[config.mk]
export PLATFORM = ihp-sg13g2
export DESIGN_NAME = weight_fetch_ctrl
export DESIGN_NICKNAME = d
export VERILOG_FILES = /design/src/rtl/wt_ctrl_pkg.sv /design/src/rtl/wt_fetch_fifo.sv /design/src/rtl/weight_fetch_ctrl.sv
export SDC_FILE = /design/constraint.sdc
export NUM_CORES = 1
export LEC_CHECK = 0
export BUFFER_PORTS_ARGS = -buffer_cell sg13g2_buf_2
export CORE_MARGIN = 24
export CORE_UTILIZATION = 43
export DETAILED_ROUTE_END_ITERATION = 16
export PLACE_DENSITY_LB_ADDON = 0.05
export SKIP_CTS_REPAIR_TIMING = 1
export SLEW_MARGIN = 10
export SYNTH_ARGS = -nofsm -noshare
export SYNTH_HDL_FRONTEND = slang
export SYNTH_HIERARCHICAL = 1
export SYNTH_SLANG_ARGS = --single-unit
export TNS_END_PERCENT = 20
[constraint.sdc]
create_clock -name clka -period 1.67 [get_ports clka]
set_input_delay 0.0835 -clock clka [delete_from_list [all_inputs] [get_ports clka]]
set_output_delay 0.0835 -clock clka [all_outputs]
set_load 0.01 [all_outputs]
[src/rtl/wt_ctrl_pkg.sv]
// Shared types and defaults for the weight-fetch controller.
// Contents:
//   state_t     - controller state (IDLE, FETCH, DRAIN)
//   DEF_*       - default parameter values for the controller and its FIFO
//   CNT_W       - run-length counter width for the default address width
//   ptr_width() - FIFO pointer width for a given depth
package wt_ctrl_pkg;

    typedef enum logic [1:0] {
        IDLE  = 2'd0,
        FETCH = 2'd1,
        DRAIN = 2'd2
    } state_t;

    localparam int DEF_ADDR_WIDTH = 11;
    localparam int DEF_DATA_WIDTH = 256;
    localparam int DEF_READ_LAT   = 1;
    localparam int DEF_FIFO_DEPTH = 4;

    // One extra bit so a run covering the whole memory is representable.
    localparam int CNT_W = DEF_ADDR_WIDTH + 1;

    function automatic int ptr_width(input int depth);
        return (depth <= 1) ? 1 : $clog2(depth);
    endfunction

endpackage

[src/rtl/wt_fetch_fifo.sv]
// Small synchronous FIFO holding returned weight words plus their last flag.
// Ports:
//   clk, rst_n   - clock, asynchronous active-low reset
//   flush        - empties the FIFO; overrides push and pop
//   push, din    - write one entry
//   pop          - remove the head entry (caller guarantees not empty)
//   dout         - head entry (valid when !empty)
//   count, empty - occupancy
module wt_fetch_fifo
    import wt_ctrl_pkg::*;
#(
    parameter int WIDTH = DEF_DATA_WIDTH + 1,
    parameter int DEPTH = DEF_FIFO_DEPTH,
    localparam int PTR_W = ptr_width(DEPTH)
) (
    input  logic             clk,
    input  logic             rst_n,
    input  logic             flush,
    input  logic             push,
    input  logic [WIDTH-1:0] din,
    input  logic             pop,
    output logic [WIDTH-1:0] dout,
    output logic [PTR_W:0]   count,
    output logic             empty
);

    logic [WIDTH-1:0] mem_r [DEPTH];
    logic [PTR_W-1:0] wr_ptr_r;
    logic [PTR_W-1:0] rd_ptr_r;
    logic [PTR_W:0]   count_r;

    // Pointer and occupancy bookkeeping; DEPTH is a power of two so pointers wrap naturally.
    always_ff @(posedge clk or negedge rst_n) begin
        if (!rst_n) begin
            wr_ptr_r <= '0;
            rd_ptr_r <= '0;
            count_r  <= '0;
        end else if (flush) begin
            wr_ptr_r <= '0;
            rd_ptr_r <= '0;
            count_r  <= '0;
        end else begin
            if (push) begin
                wr_ptr_r <= wr_ptr_r + {{(PTR_W-1){1'b0}}, 1'b1};
            end
            if (pop) begin
                rd_ptr_r <= rd_ptr_r + {{(PTR_W-1){1'b0}}, 1'b1};
            end
            count_r <= count_r + {{PTR_W{1'b0}}, push} - {{PTR_W{1'b0}}, pop};
        end
    end

    // Storage array; contents need no reset because occupancy gates their use.
    always_ff @(posedge clk) begin
        if (push && !flush) begin
            mem_r[wr_ptr_r] <= din;
        end
    end

    assign dout  = mem_r[rd_ptr_r];
    assign count = count_r;
    assign empty = (count_r == {(PTR_W+1){1'b0}});

endmodule

[src/rtl/weight_fetch_ctrl.sv]
// Weight SRAM sequencer: streams a contiguous run of words from SRAM port B
// to the datapath over valid/ready, and lets the host write through port A
// only while no fetch is in progress.
// Ports:
//   clka, reset_n              - clock (also SRAM clka/clkb), async active-low reset
//   start, base_addr, word_cnt - fetch request, sampled in IDLE
//   abort                      - cancel an active fetch
//   busy, done                 - status; done pulses one cycle on completion/abort
//   w_valid/w_ready/w_data/w_last - weight stream to the datapath
//   hw_valid/hw_ready/hw_addr/hw_data - host write request
//   ena, wea, addra, dina      - SRAM port A
//   enb, addrb, doutb          - SRAM port B
module weight_fetch_ctrl
    import wt_ctrl_pkg::*;
#(
    parameter int ADDR_WIDTH = DEF_ADDR_WIDTH,
    parameter int DATA_WIDTH = DEF_DATA_WIDTH,
    parameter int READ_LAT   = DEF_READ_LAT,
    parameter int FIFO_DEPTH = DEF_FIFO_DEPTH
) (
    input  logic                  clka,
    input  logic                  reset_n,
    input  logic                  start,
    input  logic [ADDR_WIDTH-1:0] base_addr,
    input  logic [ADDR_WIDTH:0]   word_cnt,
    input  logic                  abort,
    output logic                  busy,
    output logic                  done,
    output logic                  w_valid,
    input  logic                  w_ready,
    output logic [DATA_WIDTH-1:0] w_data,
    output logic                  w_last,
    input  logic                  hw_valid,
    output logic                  hw_ready,
    input  logic [ADDR_WIDTH-1:0] hw_addr,
    input  logic [DATA_WIDTH-1:0] hw_data,
    output logic                  ena,
    output logic                  wea,
    output logic [ADDR_WIDTH-1:0] addra,
    output logic [DATA_WIDTH-1:0] dina,
    output logic                  enb,
    output logic [ADDR_WIDTH-1:0] addrb,
    input  logic [DATA_WIDTH-1:0] doutb
);

    localparam int CW    = ADDR_WIDTH + 1;
    localparam int PTR_W = ptr_width(FIFO_DEPTH);
    localparam int OCC_W = PTR_W + 2;

    state_t                state_r;
    state_t                state_nxt_s;
    logic [ADDR_WIDTH-1:0] base_r;
    logic [CW-1:0]         cnt_r;
    logic [CW-1:0]         issued_r;
    logic [CW-1:0]         push_idx_r;
    logic [READ_LAT-1:0]   pipe_r;
    logic                  abort_r;
    logic                  abort_nxt_s;
    logic                  done_r;
    logic                  done_nxt_s;
    logic                  busy_r;
    logic                  load_s;
    logic                  issue_s;
    logic                  push_s;
    logic                  pop_s;
    logic                  flush_s;
    logic                  last_in_s;
    logic                  head_last_s;
    logic                  fifo_empty_s;
    logic [PTR_W:0]        fifo_count_s;
    logic [DATA_WIDTH:0]   fifo_dout_s;
    logic [OCC_W-1:0]      inflight_s;
    logic [OCC_W-1:0]      occ_s;

    // Number of reads still travelling through the SRAM pipeline.
    always_comb begin
        inflight_s = '0;
        for (int i = 0; i < READ_LAT; i++) begin
            inflight_s = inflight_s + OCC_W'(pipe_r[i]);
        end
    end

    // A read is only issued if its word is guaranteed a FIFO slot on return.
    assign occ_s       = inflight_s + OCC_W'(fifo_count_s);
    assign issue_s     = (state_r == FETCH) && !abort && (issued_r < cnt_r)
                         && (occ_s < OCC_W'(FIFO_DEPTH));
    assign flush_s     = abort && (state_r != IDLE);
    // While an abort is pending, returns of cancelled reads are dropped.
    assign push_s      = pipe_r[READ_LAT-1] && !abort_r && !flush_s;
    assign pop_s       = !fifo_empty_s && w_ready;
    assign last_in_s   = (push_idx_r == (cnt_r - CW'(1)));
    assign head_last_s = fifo_dout_s[DATA_WIDTH];

    // Next-state and completion decisions.
    always_comb begin
        state_nxt_s = state_r;
        done_nxt_s  = 1'b0;
        abort_nxt_s = abort_r;
        load_s      = 1'b0;
        case (state_r)
            IDLE: begin
                abort_nxt_s = 1'b0;
                if (start) begin
                    if (word_cnt == {CW{1'b0}}) begin
                        done_nxt_s = 1'b1;
                    end else begin
                        load_s      = 1'b1;
                        state_nxt_s = FETCH;
                    end
                end else begin
                    state_nxt_s = IDLE;
                end
            end
            FETCH: begin
                if (abort) begin
                    state_nxt_s = DRAIN;
                    abort_nxt_s = 1'b1;
                end else if (issued_r == cnt_r) begin
                    state_nxt_s = DRAIN;
                end else begin
                    state_nxt_s = FETCH;
                end
            end
            DRAIN: begin
                if (abort_r) begin
                    // Cancelled run: finish only once every outstanding read has returned.
                    if (pipe_r == {READ_LAT{1'b0}}) begin
                        state_nxt_s = IDLE;
                        done_nxt_s  = 1'b1;
                        abort_nxt_s = 1'b0;
                    end else begin
                        state_nxt_s = DRAIN;
                    end
                end else if (abort) begin
                    abort_nxt_s = 1'b1;
                end else if (pop_s && head_last_s) begin
                    state_nxt_s = IDLE;
                    done_nxt_s  = 1'b1;
                end else begin
                    state_nxt_s = DRAIN;
                end
            end
            default: begin
                state_nxt_s = IDLE;
                abort_nxt_s = 1'b0;
            end
        endcase
    end

    // State, run counters and in-flight read tracking.
    always_ff @(posedge clka or negedge reset_n) begin
        if (!reset_n) begin
            state_r    <= IDLE;
            base_r     <= '0;
            cnt_r      <= '0;
            issued_r   <= '0;
            push_idx_r <= '0;
            pipe_r     <= '0;
            abort_r    <= 1'b0;
            done_r     <= 1'b0;
            busy_r     <= 1'b0;
        end else begin
            state_r <= state_nxt_s;
            done_r  <= done_nxt_s;
            abort_r <= abort_nxt_s;
            busy_r  <= (state_nxt_s != IDLE);
            if (load_s) begin
                base_r     <= base_addr;
                cnt_r      <= word_cnt;
                issued_r   <= '0;
                push_idx_r <= '0;
            end else begin
                if (issue_s) begin
                    issued_r <= issued_r + CW'(1);
                end
                if (push_s) begin
                    push_idx_r <= push_idx_r + CW'(1);
                end
            end
            pipe_r[0] <= issue_s;
            for (int i = 1; i < READ_LAT; i++) begin
                pipe_r[i] <= pipe_r[i-1];
            end
        end
    end

    wt_fetch_fifo #(
        .WIDTH (DATA_WIDTH + 1),
        .DEPTH (FIFO_DEPTH)
    ) u_fifo (
        .clk   (clka),
        .rst_n (reset_n),
        .flush (flush_s),
        .push  (push_s),
        .din   ({last_in_s, doutb}),
        .pop   (pop_s),
        .dout  (fifo_dout_s),
        .count (fifo_count_s),
        .empty (fifo_empty_s)
    );

    assign busy    = busy_r;
    assign done    = done_r;
    assign w_valid = !fifo_empty_s;
    assign w_data  = fifo_dout_s[DATA_WIDTH-1:0];
    assign w_last  = head_last_s && !fifo_empty_s;

    // Host writes pass straight through to port A, but only while idle.
    assign hw_ready = reset_n && (state_r == IDLE) && hw_valid;
    assign ena      = hw_ready;
    assign wea      = hw_ready;
    assign addra    = hw_addr;
    assign dina     = hw_data;

    // Port B address wraps modulo the memory size.
    assign enb   = issue_s;
    assign addrb = base_r + issued_r[ADDR_WIDTH-1:0];

endmodule

=== Word level (Yosys, flattened, before mapping) ===
Memories as Yosys holds them, arrays and structs flattened.
Cells that the tools add are included.

* Add/sub/neg operators: 9
* $lt $le $gt $ge: 2
* Equal/unequal tests: 5
* Multiplexer cells: 35
* Reductions and logical operators: 25

{| class="wikitable"
|+ Operator list
! cell !! number
|-
| two-way mux 12 bit || 4
|-
| adder 12 x 1 -> 12 bit, second input constant || 2
|-
| == test 12 bit || 2
|-
| two-way mux 2 bit || 12
|-
| two-way mux 1 bit || 15
|-
| logical AND 1 bit || 12
|-
| logical NOT 12 bit || 1
|-
| < comparator 12 bit || 1
|-
| nonzero test 2 bit || 6
|-
| subtractor 12 x 1 -> 12 bit, second input constant || 1
|-
| adder 11 bit || 1
|-
| case mux 2 bit (3 select lines) || 1
|-
| adder 1 x 3 -> 4 bit || 1
|-
| adder 2 x 1 -> 2 bit, second input constant || 2
|-
| logical NOT 1 bit || 4
|-
| < comparator 4 x 3 -> 1 bit, second input constant || 1
|-
| case mux 1 bit (2 select lines) || 2
|-
| adder 3 x 1 -> 3 bit || 1
|-
| logical NOT 3 bit || 1
|-
| two-way mux 3 bit || 1
|-
| subtractor 3 x 1 -> 3 bit || 1
|-
| == test 2 x 1 -> 1 bit, second input constant || 1
|-
| == test 2 bit, second input constant || 1
|-
| logical NOT 2 bit || 1
|-
| inequality test 2 bit, second input constant || 1
|}

* Bits in registers: 60
* RAM bits: 1028
* Input port bits: 552
* Output and inout port bits: 542
* Logic and storage cells: 89
* Memories: 1

{| class="wikitable"
|+ Memories
! name !! words !! width !! read ports !! clocked after Yosys merged registers in !! write ports !! RTL line !! source
|-
| u_fifo.mem_r || 4 || 257 || 1 || 0 || 1 || wt_fetch_fifo.sv:27 || <nowiki>logic [WIDTH-1:0] mem_r [DEPTH];</nowiki>
|}

=== Logic depth before layout (Yosys ltp) ===
* Depth after elaboration: 9
* Gate-level depth with buffers: 10
* Depth with buffers taken out: 9

=== Cells and area by module ===
The synthesis kept the hierarchy.

{| class="wikitable"
|+ Modules (own cells, without submodules)
! module !! instances !! cells each !! area each (um2) !! sequential area each (um2)
|-
| wt_fetch_fifo || 1 || 2538 || 82433.6 || 50703.4
|-
| weight_fetch_ctrl || 1 || 638 || 7988.5 || 2596.4
|}

=== Worst setup path before layout ===
OpenSTA, ideal clock, no wires.

* Kind: register to register
* From: reg cnt_r[2]
* To: mem u_fifo/mem_r[0][256] (netlist bit)
* Library setup time: 118 ps
* Arrival: 1453 ps
* Required time: 1552 ps
* Slack: 98 ps
* Cell stages (with the launch flop): 10
* Buffers on the path: 0
* Period minus slack after synthesis: 1572 ps
* Path through: dfrbpq_1 -> or4_1 -> nor4_2 -> nor2b_1 -> and3_1 -> xor2_1 -> a21oi_1 -> o21ai_1 -> and4_1 -> mux2_1

* Longest elaborated chain between the ends: 2

{| class="wikitable"
|+ Ends and longest elaborated chain
! what !! RTL line !! source
|-
| from (decl) || weight_fetch_ctrl.sv:53 || <nowiki>logic [CW-1:0] cnt_r;</nowiki>
|-
| from (signal assigned) || weight_fetch_ctrl.sv:169 || <nowiki>cnt_r <= word_cnt;</nowiki>
|-
| subtractor 12 x 1 -> 12 bit || weight_fetch_ctrl.sv:91 || <nowiki>assign last_in_s = (push_idx_r == (cnt_r - CW'(1)));</nowiki>
|-
| == test 12 bit || weight_fetch_ctrl.sv:91 ||
|-
| net last_in_s || weight_fetch_ctrl.sv:67 || <nowiki>logic last_in_s;</nowiki>
|-
| to (decl) || wt_fetch_fifo.sv:27 ||
|}

The timed path passes the listed nets, and every way through them passes these cells.

=== Worst setup path after layout ===
* From: reg base_r[1]
* To: out addrb[2]

* Longest elaborated chain between the ends: 1

{| class="wikitable"
|+ Ends and longest elaborated chain
! what !! RTL line !! source
|-
| from (decl) || weight_fetch_ctrl.sv:52 || <nowiki>logic [ADDR_WIDTH-1:0] base_r;</nowiki>
|-
| from (signal assigned) || weight_fetch_ctrl.sv:168 || <nowiki>base_r <= base_addr;</nowiki>
|-
| adder 11 bit || weight_fetch_ctrl.sv:217 || <nowiki>assign addrb = base_r + issued_r[ADDR_WIDTH-1:0];</nowiki>
|-
| to (decl) || weight_fetch_ctrl.sv:42 || <nowiki>output logic [ADDR_WIDTH-1:0] addrb,</nowiki>
|}

No other way between the ends.

==> flow_summary.toml <==
[yosys]
synth_compound_area_share_pct = 0.638
synth-seq-area-share_pct = 58.9
synth_cell_types = 37
postSynthAreaPerCell_sq_um = 28.5
synth_ff_type = "dfrbpq_1"
yosysWarnings = 4
ys_ff_latch = 1088
yosys.area_share.simple_pct = 1.75
syn_inst = 3176
synth_xor_area_share_pct = 0.963
netlist_area_sq_um = 90400
synth_comb_area_leader = "multiplexers"
synth.area.mux_share_pct = 31.9

[hold_path]
min_path_type = "in -> out"

[grt]
grt_usage_pct = 8.66
grt_pass1_vias = 31793
grt_pass1_wl_um = 255000
overflow = 0
grt_max_degree = 17
antenna_found_initial = 1

[die]
die_y_um = 507
io_pins = 1094
coreArea_sq_um = 208000
die_w_um = 507
taps = 0
die_area_sq_um = 257000
fp-row-count = 120
initial_core_util_pct = 43.5

[outcome]
failed_checks = "fanout limit, setup timing"
status = "complete, but fails checks"

[power_and_ir_drop]
seq_power_share_pct = 49.6
powerDensity_nw_per_um2 = 852
p_leak_nw = 6640
power.internal_mw = 79.0
switching_share_pct = 20.9
p_comb_share_pct = 25.4
ir_drop_v = 0.0181
power_frac_clock_pct = 25.1
switchingPower_mw = 20.8

[sta]
setup_violations = 5
post-route-period-util_pct = 106
hold_viol = 0
layout_min_cycle_time_ns = 1.78
worst_slew_pin_slew_ns = 0.308
slew_headroom_pct = 87.7
max_freq_mhz = 563
finalClockSkew_ns = 0.0202
rsz0062_at_grt = "yes"
final_max_slew_viol_count = 0
drv_fanout = 1
fin_ws_ns = -0.108
tns_ns = -0.265

[worst_setup_path]
critPathLaunchType = "flip-flop"
critPathMaxFanout = 4
slowest_delay_ns = 0.19
endpoint_kind = "output port"
cp_cell_sequence = "a22oi_1, buf_1, buf_1, buf_1, buf_1, buf_1, buf_1, buf_1, buf_1, buf_1, nor2_2, xnor2_1, buf_2"
worstPathRequired_ns = 1.59
cp.arrival_ns = 1.69
crit_type = "reg -> out"
critPathSlowestCell = "dfrbpq_2"
cp_num_buf_inv = 10
crit_family = "buffers and inverters"
crit_top_cell = "buf_1"

[route]
drc = 0
viasPerCell = 5.56
route.metal4.wl_um = 884
routedLengthmetal2_um = 92600
first_pass_iters = 4
avgRoutedWirePerCell_um = 34.3
wl_metal3_um = 84600
via_count = 28881
wl_um = 178000
initialDrtViolationCount = 808
ant_nets = 0

[clock_network]
insertion_delay_ns = 0.42
clk_pin_slew_ns = 0.03
clock_sinks = 1088
h-tree-depth = 5
clk_path_buf_depth = 4
cts_made_buffers = 185
cts_tree = "done"
root_buffer = "buf_16"

[finish]
fin_area_sq_um = 117000
most-common-layout-cells = "dfrbpq_1, mux2_1, tiehi, buf_2, dlygate4sd3_1"
n_antenna_cell = 0
n_fill_cell = 10251
layout.cells.most_common = "dfrbpq_1"
drive_gt1_share_pct = 20.4
area_growth_pct = 29.6
nets = 5738

[placement]
finalWeightedCongestion = 0.556
place_area_sq_um = 103000
hpwl_um = 136000
io_buffers = 559

[job]
max_cap_viol_count = 0
routing by layer:
metal	track usage, %	share of wire, %	vias to the layer above
Metal2	19.7	52	13198
Metal4	0.0802	0.50	2
Metal3	15.2	48	140
Metal5	0	0.0039	-
Metal1	-	-	15541
cell type report:
class	instances	area [sq um]	area share [%]
Sequential cell	1088	53300	45.5
Multi-Input combinational cell	1600	32000	27.3
Timing Repair Buffer	1263	15600	13.3
Clock buffer	193	8750	7.47
Tie cell	1028	7460	6.37
Inverter	20	120	0.102
sequential cells by signal (all words and copies together) (netlist names):
register	count
issued_r	12
busy	1
push_idx_r	12
pipe_r	1
done	1
u_fifo/mem_r	1028
u_fifo/rd_ptr_r	2
u_fifo/wr_ptr_r	2
abort_r	1
u_fifo/count	3
cnt_r	12
state_r	2
base_r	11
kinds of logic after synthesis:
logic type      after synthesis
mux                        1309
simple gates                172
compound gates               59
buf+inv                     487
flops                      1088
xor+xnor                     60
other cells                   1
synth_stat cells, types with 2 or more instances:
master | instances | share of area (%)
nor2_2 | 2 | 0.024
and3_1 | 3 | 0.042
a21o_1 | 3 | 0.042
nand2b_1 | 6 | 0.060
dfrbpq_1 | 1088 | 59
or3_1 | 3 | 0.042
buf_8 | 79 | 2.1
nand4_1 | 7 | 0.084
nand3_1 | 16 | 0.16
buf_1 | 306 | 2.5
buf_4 | 50 | 0.80
mux4_1 | 257 | 11
a21oi_1 | 20 | 0.20
a221oi_1 | 2 | 0.032
buf_2 | 32 | 0.32
nor2b_1 | 21 | 0.21
or2_1 | 5 | 0.050
and2_1 | 10 | 0.10
o21ai_1 | 25 | 0.25
a22oi_1 | 8 | 0.096
mux2_1 | 1052 | 21
xnor2_1 | 32 | 0.51
nor3_1 | 12 | 0.12
xor2_1 | 28 | 0.45
nor3_2 | 4 | 0.072
or3_2 | 3 | 0.048
nand3b_1 | 2 | 0.028
nor4_1 | 9 | 0.11
nor2_1 | 41 | 0.33
inv_1 | 20 | 0.12
nand2_1 | 24 | 0.19
per-stage QoR:
stage          util (%)  hold WS, ns  cells  power (mW)  setup WS, ns
2_1_floorplan         -        0.179   4203        65.3        0.0982
3_3_place_gp       49.4        0.167   4665        74.5       -0.0140
3_5_place_dp       49.4        0.167   4666        74.6        -0.210
4_1_cts            53.6       -0.250   4859        99.7        -0.379
5_1_grt            56.4        0.126   5192         104        -0.361
6_report           56.4        0.167   5192        99.9        -0.108
power by group through the flow:
| stage | Combinational (mW) | Sequential (mW) | Clock, mW |
|---|---|---|---|
| after global placement | 24.7 | 49.8 | 0 |
| after detailed placement | 24.7 | 49.8 | 0 |
| after CTS | 24.9 | 49.5 | 25.3 |
| final | 25.3 | 49.5 | 25.0 |
| after global routing | 27.4 | 50.1 | 26.3 |
| after floorplan | 16.6 | 48.8 | 0 |
final timing paths:
path,startpoint,endpoint,depth (start not counted),slack [ns]
worst max register to register,issued_r[5],pipe_r,18,-0.02
min in group asynchronous,reset_n,base_r[10],2,0.26
worst min register to register,u_fifo/mem_r[2][106],u_fifo/mem_r[2][106],1,0.31
max in group asynchronous,reset_n,cnt_r[0],4,0.93
worst max-delay path,base_r[1],addrb[2],13,-0.11
worst min-delay path,hw_data[0],dina[0],0,0.17
Note: power is estimated with default switching activity, not from simulation.
